--- config.mk ---
export PLATFORM = ihp-sg13g2
export DESIGN_NAME = conv1d_dil_sched
export DESIGN_NICKNAME = d
export VERILOG_FILES = /design/src/rtl/conv_pkg.sv /design/src/rtl/conv1d_addr_gen.sv /design/src/rtl/conv1d_dil_sched.sv
export SDC_FILE = /design/constraint.sdc
export NUM_CORES = 1
export LEC_CHECK = 0
export BUFFER_PORTS_ARGS = -buffer_cell sg13g2_buf_2
export CAP_MARGIN = 20
export CORE_MARGIN = 18
export CORE_UTILIZATION = 57
export DETAILED_ROUTE_END_ITERATION = 16
export PLACE_DENSITY = 0.78
export SLEW_MARGIN = 25
export SYNTH_ARGS = -nofsm -noshare
export SYNTH_HDL_FRONTEND = slang
export SYNTH_HIERARCHICAL = 1
export SYNTH_SLANG_ARGS = --single-unit
--- constraint.sdc ---
create_clock -name clk -period 4.4 [get_ports clk]
set_clock_uncertainty 0.05 [all_clocks]
set_input_delay 0.22 -clock clk [delete_from_list [all_inputs] [get_ports clk]]
set_output_delay 0.22 -clock clk [all_outputs]
set_load 0.005 [all_outputs]
--- src/rtl/conv_pkg.sv ---
// Shared types for the dilated 1-D convolution scheduler.
package conv_pkg;

  typedef enum logic [1:0] {
    S_IDLE,
    S_SETUP,
    S_RUN,
    S_DONE
  } state_t;

  // Length is carried at full 32 bits so the validity check sees every bit
  // the job supplied; address arithmetic uses the low ADDR_W bits (ADDR_W <= 32).
  localparam int unsigned CFG_LEN_W = 32;

  typedef struct packed {
    logic [CFG_LEN_W-1:0] len;
    logic [3:0]           stride;
    logic [3:0]           dilation;
  } cfg_t;

endpackage

--- src/rtl/conv1d_addr_gen.sv ---
// Loop counters (oc / p / ic / k) and incremental address arithmetic.
// in_addr = ic*len + p + k*dil and w_addr = (oc*IN_CH+ic)*KSIZE + k are
// tracked as running sums so no multiplier or divider sits in the loop.
module conv1d_addr_gen
  import conv_pkg::*;
#(
  parameter int IN_CH  = 2,
  parameter int OUT_CH = 2,
  parameter int KSIZE  = 3,
  parameter int ADDR_W = 16
) (
  input  logic              clk,
  input  logic              rst,
  input  logic              init,
  input  logic              adv,
  input  logic [ADDR_W-1:0] len,
  input  logic [ADDR_W-1:0] span,
  input  logic [3:0]        stride,
  input  logic [3:0]        dilation,
  output logic [ADDR_W-1:0] in_addr,
  output logic [ADDR_W-1:0] w_addr,
  output logic              tap_first,
  output logic              tap_last,
  output logic              job_last
);

  localparam logic [ADDR_W-1:0] K_LAST   = ADDR_W'(KSIZE - 1);
  localparam logic [ADDR_W-1:0] IC_LAST  = ADDR_W'(IN_CH - 1);
  localparam logic [ADDR_W-1:0] OC_LAST  = ADDR_W'(OUT_CH - 1);
  localparam logic [ADDR_W-1:0] W_PER_OC = ADDR_W'(IN_CH * KSIZE);

  logic [ADDR_W-1:0] p_q, p_d, ic_q, ic_d, k_q, k_d, oc_q, oc_d;
  logic [ADDR_W-1:0] row_q, row_d, tap_q, tap_d, w_q, w_d, wbase_q, wbase_d;
  logic [ADDR_W-1:0] stride_w, dil_w, p_next;
  logic              pos_last;

  assign stride_w = ADDR_W'(stride);
  assign dil_w    = ADDR_W'(dilation);
  assign p_next   = p_q + stride_w;
  // Current position is the last one when the next window would run past the end.
  assign pos_last = (p_next + span) >= len;

  assign tap_first = (ic_q == '0) && (k_q == '0);
  assign tap_last  = (ic_q == IC_LAST) && (k_q == K_LAST);
  assign job_last  = tap_last && pos_last && (oc_q == OC_LAST);
  assign in_addr   = row_q + p_q + tap_q;
  assign w_addr    = w_q;

  // Next-counter logic: k innermost, then ic, then position, then oc.
  always_comb begin
    p_d     = p_q;
    ic_d    = ic_q;
    k_d     = k_q;
    oc_d    = oc_q;
    row_d   = row_q;
    tap_d   = tap_q;
    w_d     = w_q;
    wbase_d = wbase_q;
    if (init) begin
      p_d     = '0;
      ic_d    = '0;
      k_d     = '0;
      oc_d    = '0;
      row_d   = '0;
      tap_d   = '0;
      w_d     = '0;
      wbase_d = '0;
    end else if (adv) begin
      if (k_q != K_LAST) begin
        k_d   = k_q + 1'b1;
        tap_d = tap_q + dil_w;
        w_d   = w_q + 1'b1;
      end else begin
        k_d   = '0;
        tap_d = '0;
        if (ic_q != IC_LAST) begin
          ic_d  = ic_q + 1'b1;
          row_d = row_q + len;
          w_d   = w_q + 1'b1;
        end else begin
          ic_d  = '0;
          row_d = '0;
          if (!pos_last) begin
            p_d = p_next;
            w_d = wbase_q;
          end else begin
            p_d     = '0;
            oc_d    = oc_q + 1'b1;
            wbase_d = wbase_q + W_PER_OC;
            w_d     = w_q + 1'b1;
          end
        end
      end
    end
  end

  // Counter registers.
  always_ff @(posedge clk or posedge rst) begin
    if (rst) begin
      p_q     <= '0;
      ic_q    <= '0;
      k_q     <= '0;
      oc_q    <= '0;
      row_q   <= '0;
      tap_q   <= '0;
      w_q     <= '0;
      wbase_q <= '0;
    end else begin
      p_q     <= p_d;
      ic_q    <= ic_d;
      k_q     <= k_d;
      oc_q    <= oc_d;
      row_q   <= row_d;
      tap_q   <= tap_d;
      w_q     <= w_d;
      wbase_q <= wbase_d;
    end
  end

endmodule

--- src/rtl/conv1d_dil_sched.sv ---
// Dilated/strided 1-D convolution MAC scheduler: job FSM and handshake.
//   state   | meaning
//   S_IDLE  | waiting for start, config latched on start
//   S_SETUP | span computed, config validated, counters cleared
//   S_RUN   | one MAC op offered per cycle, advances on transfer
//   S_DONE  | one-cycle done pulse
module conv1d_dil_sched
  import conv_pkg::*;
#(
  parameter int IN_CH  = 2,
  parameter int OUT_CH = 2,
  parameter int KSIZE  = 3,
  parameter int ADDR_W = 16
) (
  input  logic              clk,
  input  logic              rst,
  input  logic              start,
  input  logic [ADDR_W-1:0] cfg_len_in,
  input  logic [3:0]        cfg_stride,
  input  logic [3:0]        cfg_dilation,
  output logic              busy,
  output logic              done,
  output logic              err,
  output logic              mac_valid,
  input  logic              mac_ready,
  output logic [ADDR_W-1:0] in_addr,
  output logic [ADDR_W-1:0] w_addr,
  output logic              mac_first,
  output logic              mac_last,
  output logic [ADDR_W-1:0] out_addr,
  output logic [ADDR_W-1:0] out_count
);

  state_t            state_q, state_d;
  cfg_t              cfg_q, cfg_d;
  logic              err_q, err_d;
  logic [ADDR_W-1:0] cnt_q, cnt_d;
  logic [ADDR_W-1:0] span, ag_in, ag_w;
  logic              cfg_ok, run, xfer, init, tap_first, tap_last, job_last;

  assign span   = ADDR_W'(cfg_q.dilation) * ADDR_W'(KSIZE - 1);
  assign cfg_ok = (cfg_q.stride != '0) && (cfg_q.dilation != '0) &&
                  (CFG_LEN_W'(span) < cfg_q.len);
  assign run    = (state_q == S_RUN);
  assign xfer   = run && mac_ready;

  conv1d_addr_gen #(
    .IN_CH (IN_CH),
    .OUT_CH(OUT_CH),
    .KSIZE (KSIZE),
    .ADDR_W(ADDR_W)
  ) u_addr_gen (
    .clk      (clk),
    .rst      (rst),
    .init     (init),
    .adv      (xfer),
    .len      (cfg_q.len[ADDR_W-1:0]),
    .span     (span),
    .stride   (cfg_q.stride),
    .dilation (cfg_q.dilation),
    .in_addr  (ag_in),
    .w_addr   (ag_w),
    .tap_first(tap_first),
    .tap_last (tap_last),
    .job_last (job_last)
  );

  // Next-state, config latch, error flag and output counter.
  always_comb begin
    state_d = state_q;
    cfg_d   = cfg_q;
    err_d   = err_q;
    cnt_d   = cnt_q;
    init    = 1'b0;
    done    = 1'b0;
    case (state_q)
      S_IDLE: begin
        if (start) begin
          state_d = S_SETUP;
          cfg_d   = '{len: CFG_LEN_W'(cfg_len_in), stride: cfg_stride, dilation: cfg_dilation};
          err_d   = 1'b0;
          cnt_d   = '0;
        end
      end
      S_SETUP: begin
        init = 1'b1;
        if (cfg_ok) begin
          state_d = S_RUN;
        end else begin
          state_d = S_DONE;
          err_d   = 1'b1;
        end
      end
      S_RUN: begin
        if (xfer && tap_last) cnt_d = cnt_q + 1'b1;
        if (xfer && job_last) state_d = S_DONE;
      end
      S_DONE: begin
        done    = 1'b1;
        state_d = S_IDLE;
      end
      default: state_d = S_IDLE;
    endcase
  end

  // State and job registers.
  always_ff @(posedge clk or posedge rst) begin
    if (rst) begin
      state_q <= S_IDLE;
      cfg_q   <= '0;
      err_q   <= 1'b0;
      cnt_q   <= '0;
    end else begin
      state_q <= state_d;
      cfg_q   <= cfg_d;
      err_q   <= err_d;
      cnt_q   <= cnt_d;
    end
  end

  assign busy      = (state_q != S_IDLE);
  assign err       = err_q;
  assign mac_valid = run;
  assign mac_first = run && tap_first;
  assign mac_last  = run && tap_last;
  assign in_addr   = run ? ag_in : '0;
  assign w_addr    = run ? ag_w : '0;
  assign out_addr  = cnt_q;
  assign out_count = cnt_q;

endmodule

==> results of run 1 <==
-- cells in the mapped netlist --
cell	number
sg13g2_a221oi_1	34
sg13g2_a21o_1	47
sg13g2_a21o_2	1
sg13g2_nor4_2	2
sg13g2_nor4_1	31
sg13g2_nand4_1	34
sg13g2_or2_1	38
sg13g2_inv_1	77
sg13g2_inv_2	1
sg13g2_buf_8	5
sg13g2_xnor2_1	133
sg13g2_and2_2	1
sg13g2_mux2_1	34
sg13g2_or3_1	8
sg13g2_nor3_1	57
sg13g2_a22oi_1	25
sg13g2_tielo	1
sg13g2_nand3_1	67
sg13g2_a21oi_1	92
sg13g2_nand2_1	139
sg13g2_or4_1	6
sg13g2_a21oi_2	7
sg13g2_buf_4	8
sg13g2_and2_1	87
sg13g2_o21ai_1	132
sg13g2_xor2_1	60
sg13g2_nor2b_1	29
sg13g2_dfrbpq_1	170
sg13g2_nand3b_1	15
sg13g2_buf_16	2
sg13g2_and4_1	10
sg13g2_buf_2	20
sg13g2_nand2b_1	38
sg13g2_nor3_2	3
sg13g2_nor2b_2	1
sg13g2_buf_1	123
sg13g2_and3_1	11
sg13g2_nor2_1	185
sg13g2_nor2_2	2
-- worst paths after layout --
kind,startpoint,cells after the start,endpoint
max,u_addr_gen/p_q[0],23,in_addr[14]
min,cfg_len_in[13],2,cfg_q[21]
max reg2reg,cfg_q[5],21,u_addr_gen/w_addr[3]
min reg2reg,cfg_q[9],1,cfg_q[9]
max in group asynchronous,rst,7,u_addr_gen/w_addr[7]
min in group asynchronous,rst,2,out_addr[14]
-- power by group --
group	switching (uW)	internal, uW
combinational	1160	787
sequential	266	2440
clock	511	1090
-- flip-flops by register name, summed over array words and instances, names as in the netlist --
| register | flops |
|---|---|
| cfg_q | 24 |
| err | 1 |
| out_addr | 16 |
| state_q | 2 |
| u_addr_gen/ic_q | 16 |
| u_addr_gen/k_q | 16 |
| u_addr_gen/oc_q | 16 |
| u_addr_gen/p_q | 16 |
| u_addr_gen/row_q | 16 |
| u_addr_gen/tap_q | 16 |
| u_addr_gen/w_addr | 16 |
| u_addr_gen/wbase_q | 15 |
-- per-stage QoR --
stage               TNS [ps]  worst slack [ps]  hold WS [ps]  utilization
floorplan                  0              1060           237            -
global placement           0               257           259        0.598
detailed placement         0              84.2           260        0.598
CTS                        0              81.2          1.58        0.645
global route            -160             -81.2          3.14        0.651
finish                     0               228          28.8        0.651
-- kinds of logic after synthesis --
group	Yosys count	share of synthesized area
other	1	0.000305
muxes	34	0.0259
AOI/OAI and AO/OA	338	0.147
DFF	170	0.350
xor gates and xnor gates	193	0.118
and+or+nand+nor	764	0.282
buffers and inverters	236	0.0766
-- layout by cell type, fill, tap and decap left out, drive strengths merged, types with 28 or more instances in the layout --
master  netlist  routed
and2         88      88
nand4        34      34
nand2       139     139
or2          38      38
nor3         60      60
o21ai       132     132
nor2b        30      30
a21o         48      48
tielo         1      28
nor4         33      33
nor2        187     187
nand2b       38      38
xnor2       133     133
xor2         60      60
mux2         34      34
a221oi       34      34
a21oi        99      99
nand3        67      67
inv          78      88
dfrbpq      170     170
buf         158     297
-- timing repair --
| action | in CTS | in global routing |
|---|---|---|
| setup endpoints to repair | 2 | 27 |
| setup buffers | 8 | 15 |
| pin swaps | 3 | 11 |
| hold endpoints to repair | 19 | 4 |
| hold buffers | 19 | 4 |
| gates resized for setup | 0 | 9 |
-- routing by layer --
layer	up-vias	track usage	routed length (microns)
Metal5	-	0	84
Metal1	6340	-	-
Metal2	5700	0.285	25500
Metal3	531	0.166	20400
Metal4	12	0.00431	2950
-- critical path, stage by stage, from the launching register on --
cell,delay [ps]
sg13g2_dfrbpq_1,220
sg13g2_buf_2,160
sg13g2_a21oi_2,100
sg13g2_o21ai_1,190
sg13g2_nand3_1,210
sg13g2_a21o_1,190
sg13g2_a21oi_2,130
sg13g2_a221oi_1,100
sg13g2_or4_1,290
sg13g2_a22oi_1,150
sg13g2_a221oi_1,140
sg13g2_buf_2,120
sg13g2_o21ai_1,100
sg13g2_nand4_1,180
sg13g2_a221oi_1,230
sg13g2_nand2b_1,100
sg13g2_buf_2,120
sg13g2_nor3_2,150
sg13g2_nor3_1,90
sg13g2_mux2_1,130
sg13g2_nor3_1,100
sg13g2_xnor2_1,110
sg13g2_and2_1,100
sg13g2_buf_2,80
-- layout make-up --
class                   instances  area, sq um  share of cell area
tie cells                      28          203             0.00764
clock inverters                10         54.4             0.00205
multi-input cells            1329        13700               0.515
repair buffers                271         2390              0.0898
inverters                      78          426              0.0160
flip-flops and latches        170         8330               0.313
clock buffers                  49         1500              0.0565
==> impl_metrics.env, run 1 <==
export IMPL_outcome="finished, violations left"
export IMPL_violations="fanout limit"
export IMPL_maxClockFrequency_mhz=240
export IMPL_timing_critical_path_required_ps=4130
export IMPL_n_antenna_cell=0
export IMPL_final_net_count=1955
export IMPL_finalHoldViolations=0
export IMPL_core_rowCount=53
export IMPL_dp_hpwl_microns=37200
export IMPL_cts_num_sinks=170
export IMPL_final_period_minus_worst_setup_slack_ps=4170
export IMPL_antenna_left=0
export IMPL_max_fanout_violation_count=1
export IMPL_power_static_leakage_uw=1.05
export IMPL_synth_largest_area_cell="sg13g2_dfrbpq_1"
export IMPL_synth_top_cells_by_area="sg13g2_dfrbpq_1, sg13g2_xnor2_1, sg13g2_nor2_1"
export IMPL_initialDrtViolationCount=990
export IMPL_syn_mean_instance_area_sq_um=13.7
export IMPL_crit_path_start_kind="register"
export IMPL_timing_worst_setup_path_type="reg2out"
export IMPL_well_tap_count=0
export IMPL_route_final_wire_length_microns=48900
export IMPL_numPortBuffers=97
export IMPL_first_global_vias=12000
export IMPL_dpl_instance_area_sq_um=24400
export IMPL_syn_cell_area_sq_um=23800
export IMPL_worstPathArrival_ps=3900
export IMPL_period_share=0.948
export IMPL_cts_root_buf="sg13g2_buf_8"
export IMPL_grt_max_degree=17
export IMPL_vias=12600
export IMPL_gp_congestion=0.584
export IMPL_detail_route_drc_violations=0
export IMPL_instances_no_fill=1935
export IMPL_routed_wire_length_per_instance_microns=25.3
export IMPL_synth_sequential_area_ratio=0.350
export IMPL_remaining_overflow_grt=0
export IMPL_final_layout_size_suffix_gt1_frac=0.0930
export IMPL_total_power_uw=6250
export IMPL_grt_first_pass_wirelength_microns=77700
export IMPL_synth_distinct_cells=39
export IMPL_r2r_slack_ps=360
export IMPL_setup_viol=0
export IMPL_cts_root_to_sink_buffers=3
export IMPL_cts_tree="done"
export IMPL_area_share_of_the_largest_cell_type_after_synthesis=0.350
export IMPL_crit_path_end_kind="output pin"
export IMPL_cap_viol_max_count=0
export IMPL_initial_core_util=0.583
export IMPL_ys_seq_elements=170
export IMPL_syn2layout_area_growth_pct=11.7
export IMPL_dieWidth_microns=240
export IMPL_initial_antenna_violation_count=0
export IMPL_fp_coreArea_sq_um=40900
export IMPL_drt_first_pass_iters=5
export IMPL_worst_hold_path_type="in2reg"
export IMPL_max_slew_margin_rel=0.807
export IMPL_max_vdd_ir_drop_v=0.00905
export IMPL_track_usage=0.111
export IMPL_pwr_density_cell_nw_per_um2=235
export IMPL_ioPinCount=98
export IMPL_drt_vias_per_instance=6.50
export IMPL_postLayoutCellArea_sq_um=26600
export IMPL_clk_insertion_delay_late_ps=380
export IMPL_dp_cell_count=1830
export IMPL_die_h_microns=240
export IMPL_cts_inserted_buffers=49
export IMPL_htree_levels=5
export IMPL_max_slew_worst_pin_slew_ps=484
export IMPL_critical_path_max_fanout=7
export IMPL_die_area_sq_um=57800
export IMPL_cts_clock_pin_slew_for_the_worst_setup_and_hold_paths_ps=30
export IMPL_slew_violations=0
export IMPL_synth_warnings=4
export IMPL_syn_inst=1736
export IMPL_fillerInstances=2064
(Power assumes the default switching activity.)
==> inputs of run 2 (changes only) <==
Settings changed: REMOVE_ABC_BUFFERS from default to 1.
==> impl_metrics.env, run 2 (synthesis gave the netlist of run 1 again) <==
export IMPL_final_net_count=1951
export IMPL_timing_worst_setup_path_type="reg2out"
export IMPL_grt_first_pass_wirelength_microns=79300
export IMPL_n_antenna_cell=0
export IMPL_dp_cell_count=1830
export IMPL_register_area_sq_um=8330
export IMPL_slew_violations=0
export IMPL_fillerInstances=2068
export IMPL_crit_buf_inv=4
export IMPL_hold_path_end="cfg_q[20]"
export IMPL_r2r_start="cfg_q[4]"
export IMPL_initialDrtViolationCount=986
export IMPL_track_usage=0.113
export IMPL_setup_tns_ps=0
export IMPL_crit_slowest_cell="sg13g2_or4_1"
export IMPL_remaining_overflow_grt=0
export IMPL_cts_root_buf="sg13g2_buf_8"
export IMPL_dieWidth_microns=240
export IMPL_max_fanout_violation_count=1
export IMPL_drt_vias_per_instance=6.58
export IMPL_cts_clock_pin_slew_for_the_worst_setup_and_hold_paths_ps=30
export IMPL_fp_coreArea_sq_um=40900
export IMPL_htree_levels=5
export IMPL_postLayoutCellArea_sq_um=26600
export IMPL_initial_antenna_violation_count=0
export IMPL_worstReg2RegEnd="u_addr_gen/w_addr[6]"
export IMPL_largest_reg_flops=24
export IMPL_r2r_slack_ps=300
export IMPL_cts_tree="done"
export IMPL_cts_num_sinks=170
export IMPL_clk_insertion_delay_late_ps=380
export IMPL_numPortBuffers=97
export IMPL_die_area_sq_um=57800
export IMPL_vias=12700
export IMPL_cpPeakStageDelay_ps=310
export IMPL_violations="fanout limit"
export IMPL_pwr_density_cell_nw_per_um2=235
export IMPL_most_common_layout_cells="sg13g2_nor2_1, sg13g2_dfrbpq_1, sg13g2_nand2_1, sg13g2_buf_1, sg13g2_xnor2_1"
export IMPL_die_h_microns=240
export IMPL_hold_path_depth=2
export IMPL_antenna_left=0
export IMPL_finalHoldViolations=0
export IMPL_worstRegToRegCells=24
export IMPL_power_static_leakage_uw=1.05
export IMPL_worstPathArrival_ps=3840
export IMPL_total_power_uw=6250
export IMPL_multiInputGateArea_sq_um=13700
export IMPL_unrepaired_setup_endpoints_after_global_routing="true"
export IMPL_gp_congestion=0.513
export IMPL_initial_core_util=0.583
export IMPL_detail_route_drc_violations=0
export IMPL_setup_viol=0
export IMPL_maxClockFrequency_mhz=243
export IMPL_cts_inserted_buffers=49
export IMPL_timing_critical_path_required_ps=4130
export IMPL_worst_hold_path_type="in2reg"
export IMPL_cp_cell_sequence="buf_2 > xnor2_1 > xnor2_1 > nand3_1 > buf_2 > a21o_1 > a21oi_2 > a221oi_1 > or4_1 > a22oi_1 > a221oi_1 > buf_1 > o21ai_1 > nand4_1 > a221oi_1 > nand2b_2 > nor3_2 > nor3_1 > mux2_1 > nor3_1 > xnor2_1 > and2_1 > buf_2"
export IMPL_well_tap_count=0
export IMPL_grt_max_degree=17
export IMPL_crit_path_start_kind="register"
export IMPL_top_register="cfg_q"
export IMPL_layout_commonest_cell="sg13g2_nor2_1"
export IMPL_ioPinCount=98
export IMPL_dpl_instance_area_sq_um=24400
export IMPL_core_occupancy_in_the_finished_layout=0.650
export IMPL_cts_root_to_sink_buffers=3
export IMPL_core_rowCount=53
export IMPL_syn2layout_area_growth_pct=11.5
export IMPL_outcome="finished, violations left"
export IMPL_max_vdd_ir_drop_v=0.00508
export IMPL_cap_viol_max_count=0
export IMPL_instances_no_fill=1931
export IMPL_drt_first_pass_iters=5
export IMPL_final_layout_size_suffix_gt1_frac=0.0917
export IMPL_max_slew_worst_pin_slew_ps=615
export IMPL_dp_hpwl_microns=37500
export IMPL_routed_wire_length_per_instance_microns=25.8
export IMPL_first_global_vias=12100
export IMPL_final_period_minus_worst_setup_slack_ps=4110
export IMPL_critPathTopFamily="simple AND/OR/NAND/NOR gates"
export IMPL_hp_start="cfg_len_in[12]"
export IMPL_critical_path_max_fanout=7
export IMPL_route_final_wire_length_microns=49700
export IMPL_period_share=0.934
export IMPL_crit_path_end_kind="output pin"
export IMPL_max_slew_margin_rel=0.755
[run 2: layer usage]
metal,wire length [microns],vias to the layer above,share of wire,GRT usage
Metal1,-,6334,-,-
Metal2,26200,5903,0.53,0.293
Metal3,20600,467,0.41,0.168
Metal4,2880,5,0.058,0.00515
Metal5,37,-,0.00074,0
[run 2: worst max path at each step]
stage                      startpoint                    end  slack (ps)  cells past startpoint
floorplan           u_addr_gen/p_q[0]     u_addr_gen/p_q[13]        -140                     18
global placement             cfg_q[5]  u_addr_gen/w_addr[15]         330                     23
detailed placement           cfg_q[4]  u_addr_gen/w_addr[10]          80                     23
CTS                 u_addr_gen/p_q[2]            in_addr[14]           9                     21
global route        u_addr_gen/p_q[2]            in_addr[14]         -30                     24
finish              u_addr_gen/p_q[2]            in_addr[14]         290                     23
[run 2: repair_timing]
action | in CTS | in global routing
pin swaps | 1 | 13
hold buffers | 22 | 2
gates resized for setup | 0 | 7
setup endpoints to repair | 2 | 38
setup buffers | 2 | 16
endpoints found under the hold margin | 22 | 2
[run 2: metrics by stage]
step	hold slack, ps	worst slack, ps
after global placement	254	330
after floorplan	241	-139
final	30.3	288
after global routing	4.16	-25.9
after detailed placement	267	80.8
after CTS	5.91	8.58
[run 2: worst reg2reg max path, stage by stage (launching register included)]
cell and delay (ps):
sg13g2_dfrbpq_1 240, sg13g2_a21o_2 180, sg13g2_a221oi_1 280, sg13g2_a221oi_1 190, sg13g2_buf_1 180, sg13g2_nand3_1 120, sg13g2_mux2_1 190, sg13g2_a221oi_1 100
sg13g2_nand4_1 130, sg13g2_buf_2 130, sg13g2_a22oi_1 200, sg13g2_buf_1 200, sg13g2_buf_1 120, sg13g2_nand3b_1 90, sg13g2_and4_1 150, sg13g2_a22oi_1 80
sg13g2_a221oi_1 120, sg13g2_a221oi_1 160, sg13g2_a221oi_1 240, sg13g2_nor2_1 180, sg13g2_nor2b_2 150, sg13g2_buf_1 170, sg13g2_buf_1 150, sg13g2_nand4_1 130
sg13g2_nand3_1 60
[run 2: layout make-up]
type / count / share of cell area
repair buffers: 267 / 0.0885
multi-input cells: 1329 / 0.515
clock inverters: 10 / 0.00205
inverters: 78 / 0.0161
clock buffers: 49 / 0.0566
flip-flops and latches: 170 / 0.314
tie cells: 28 / 0.00765
[run 2: report_power, final]
group	internal, uW	switching (uW)	total (uW)
Sequential	2440	254	2690
Clock	1090	537	1620
Combinational	784	1150	1930
Total	4310	1940	6250
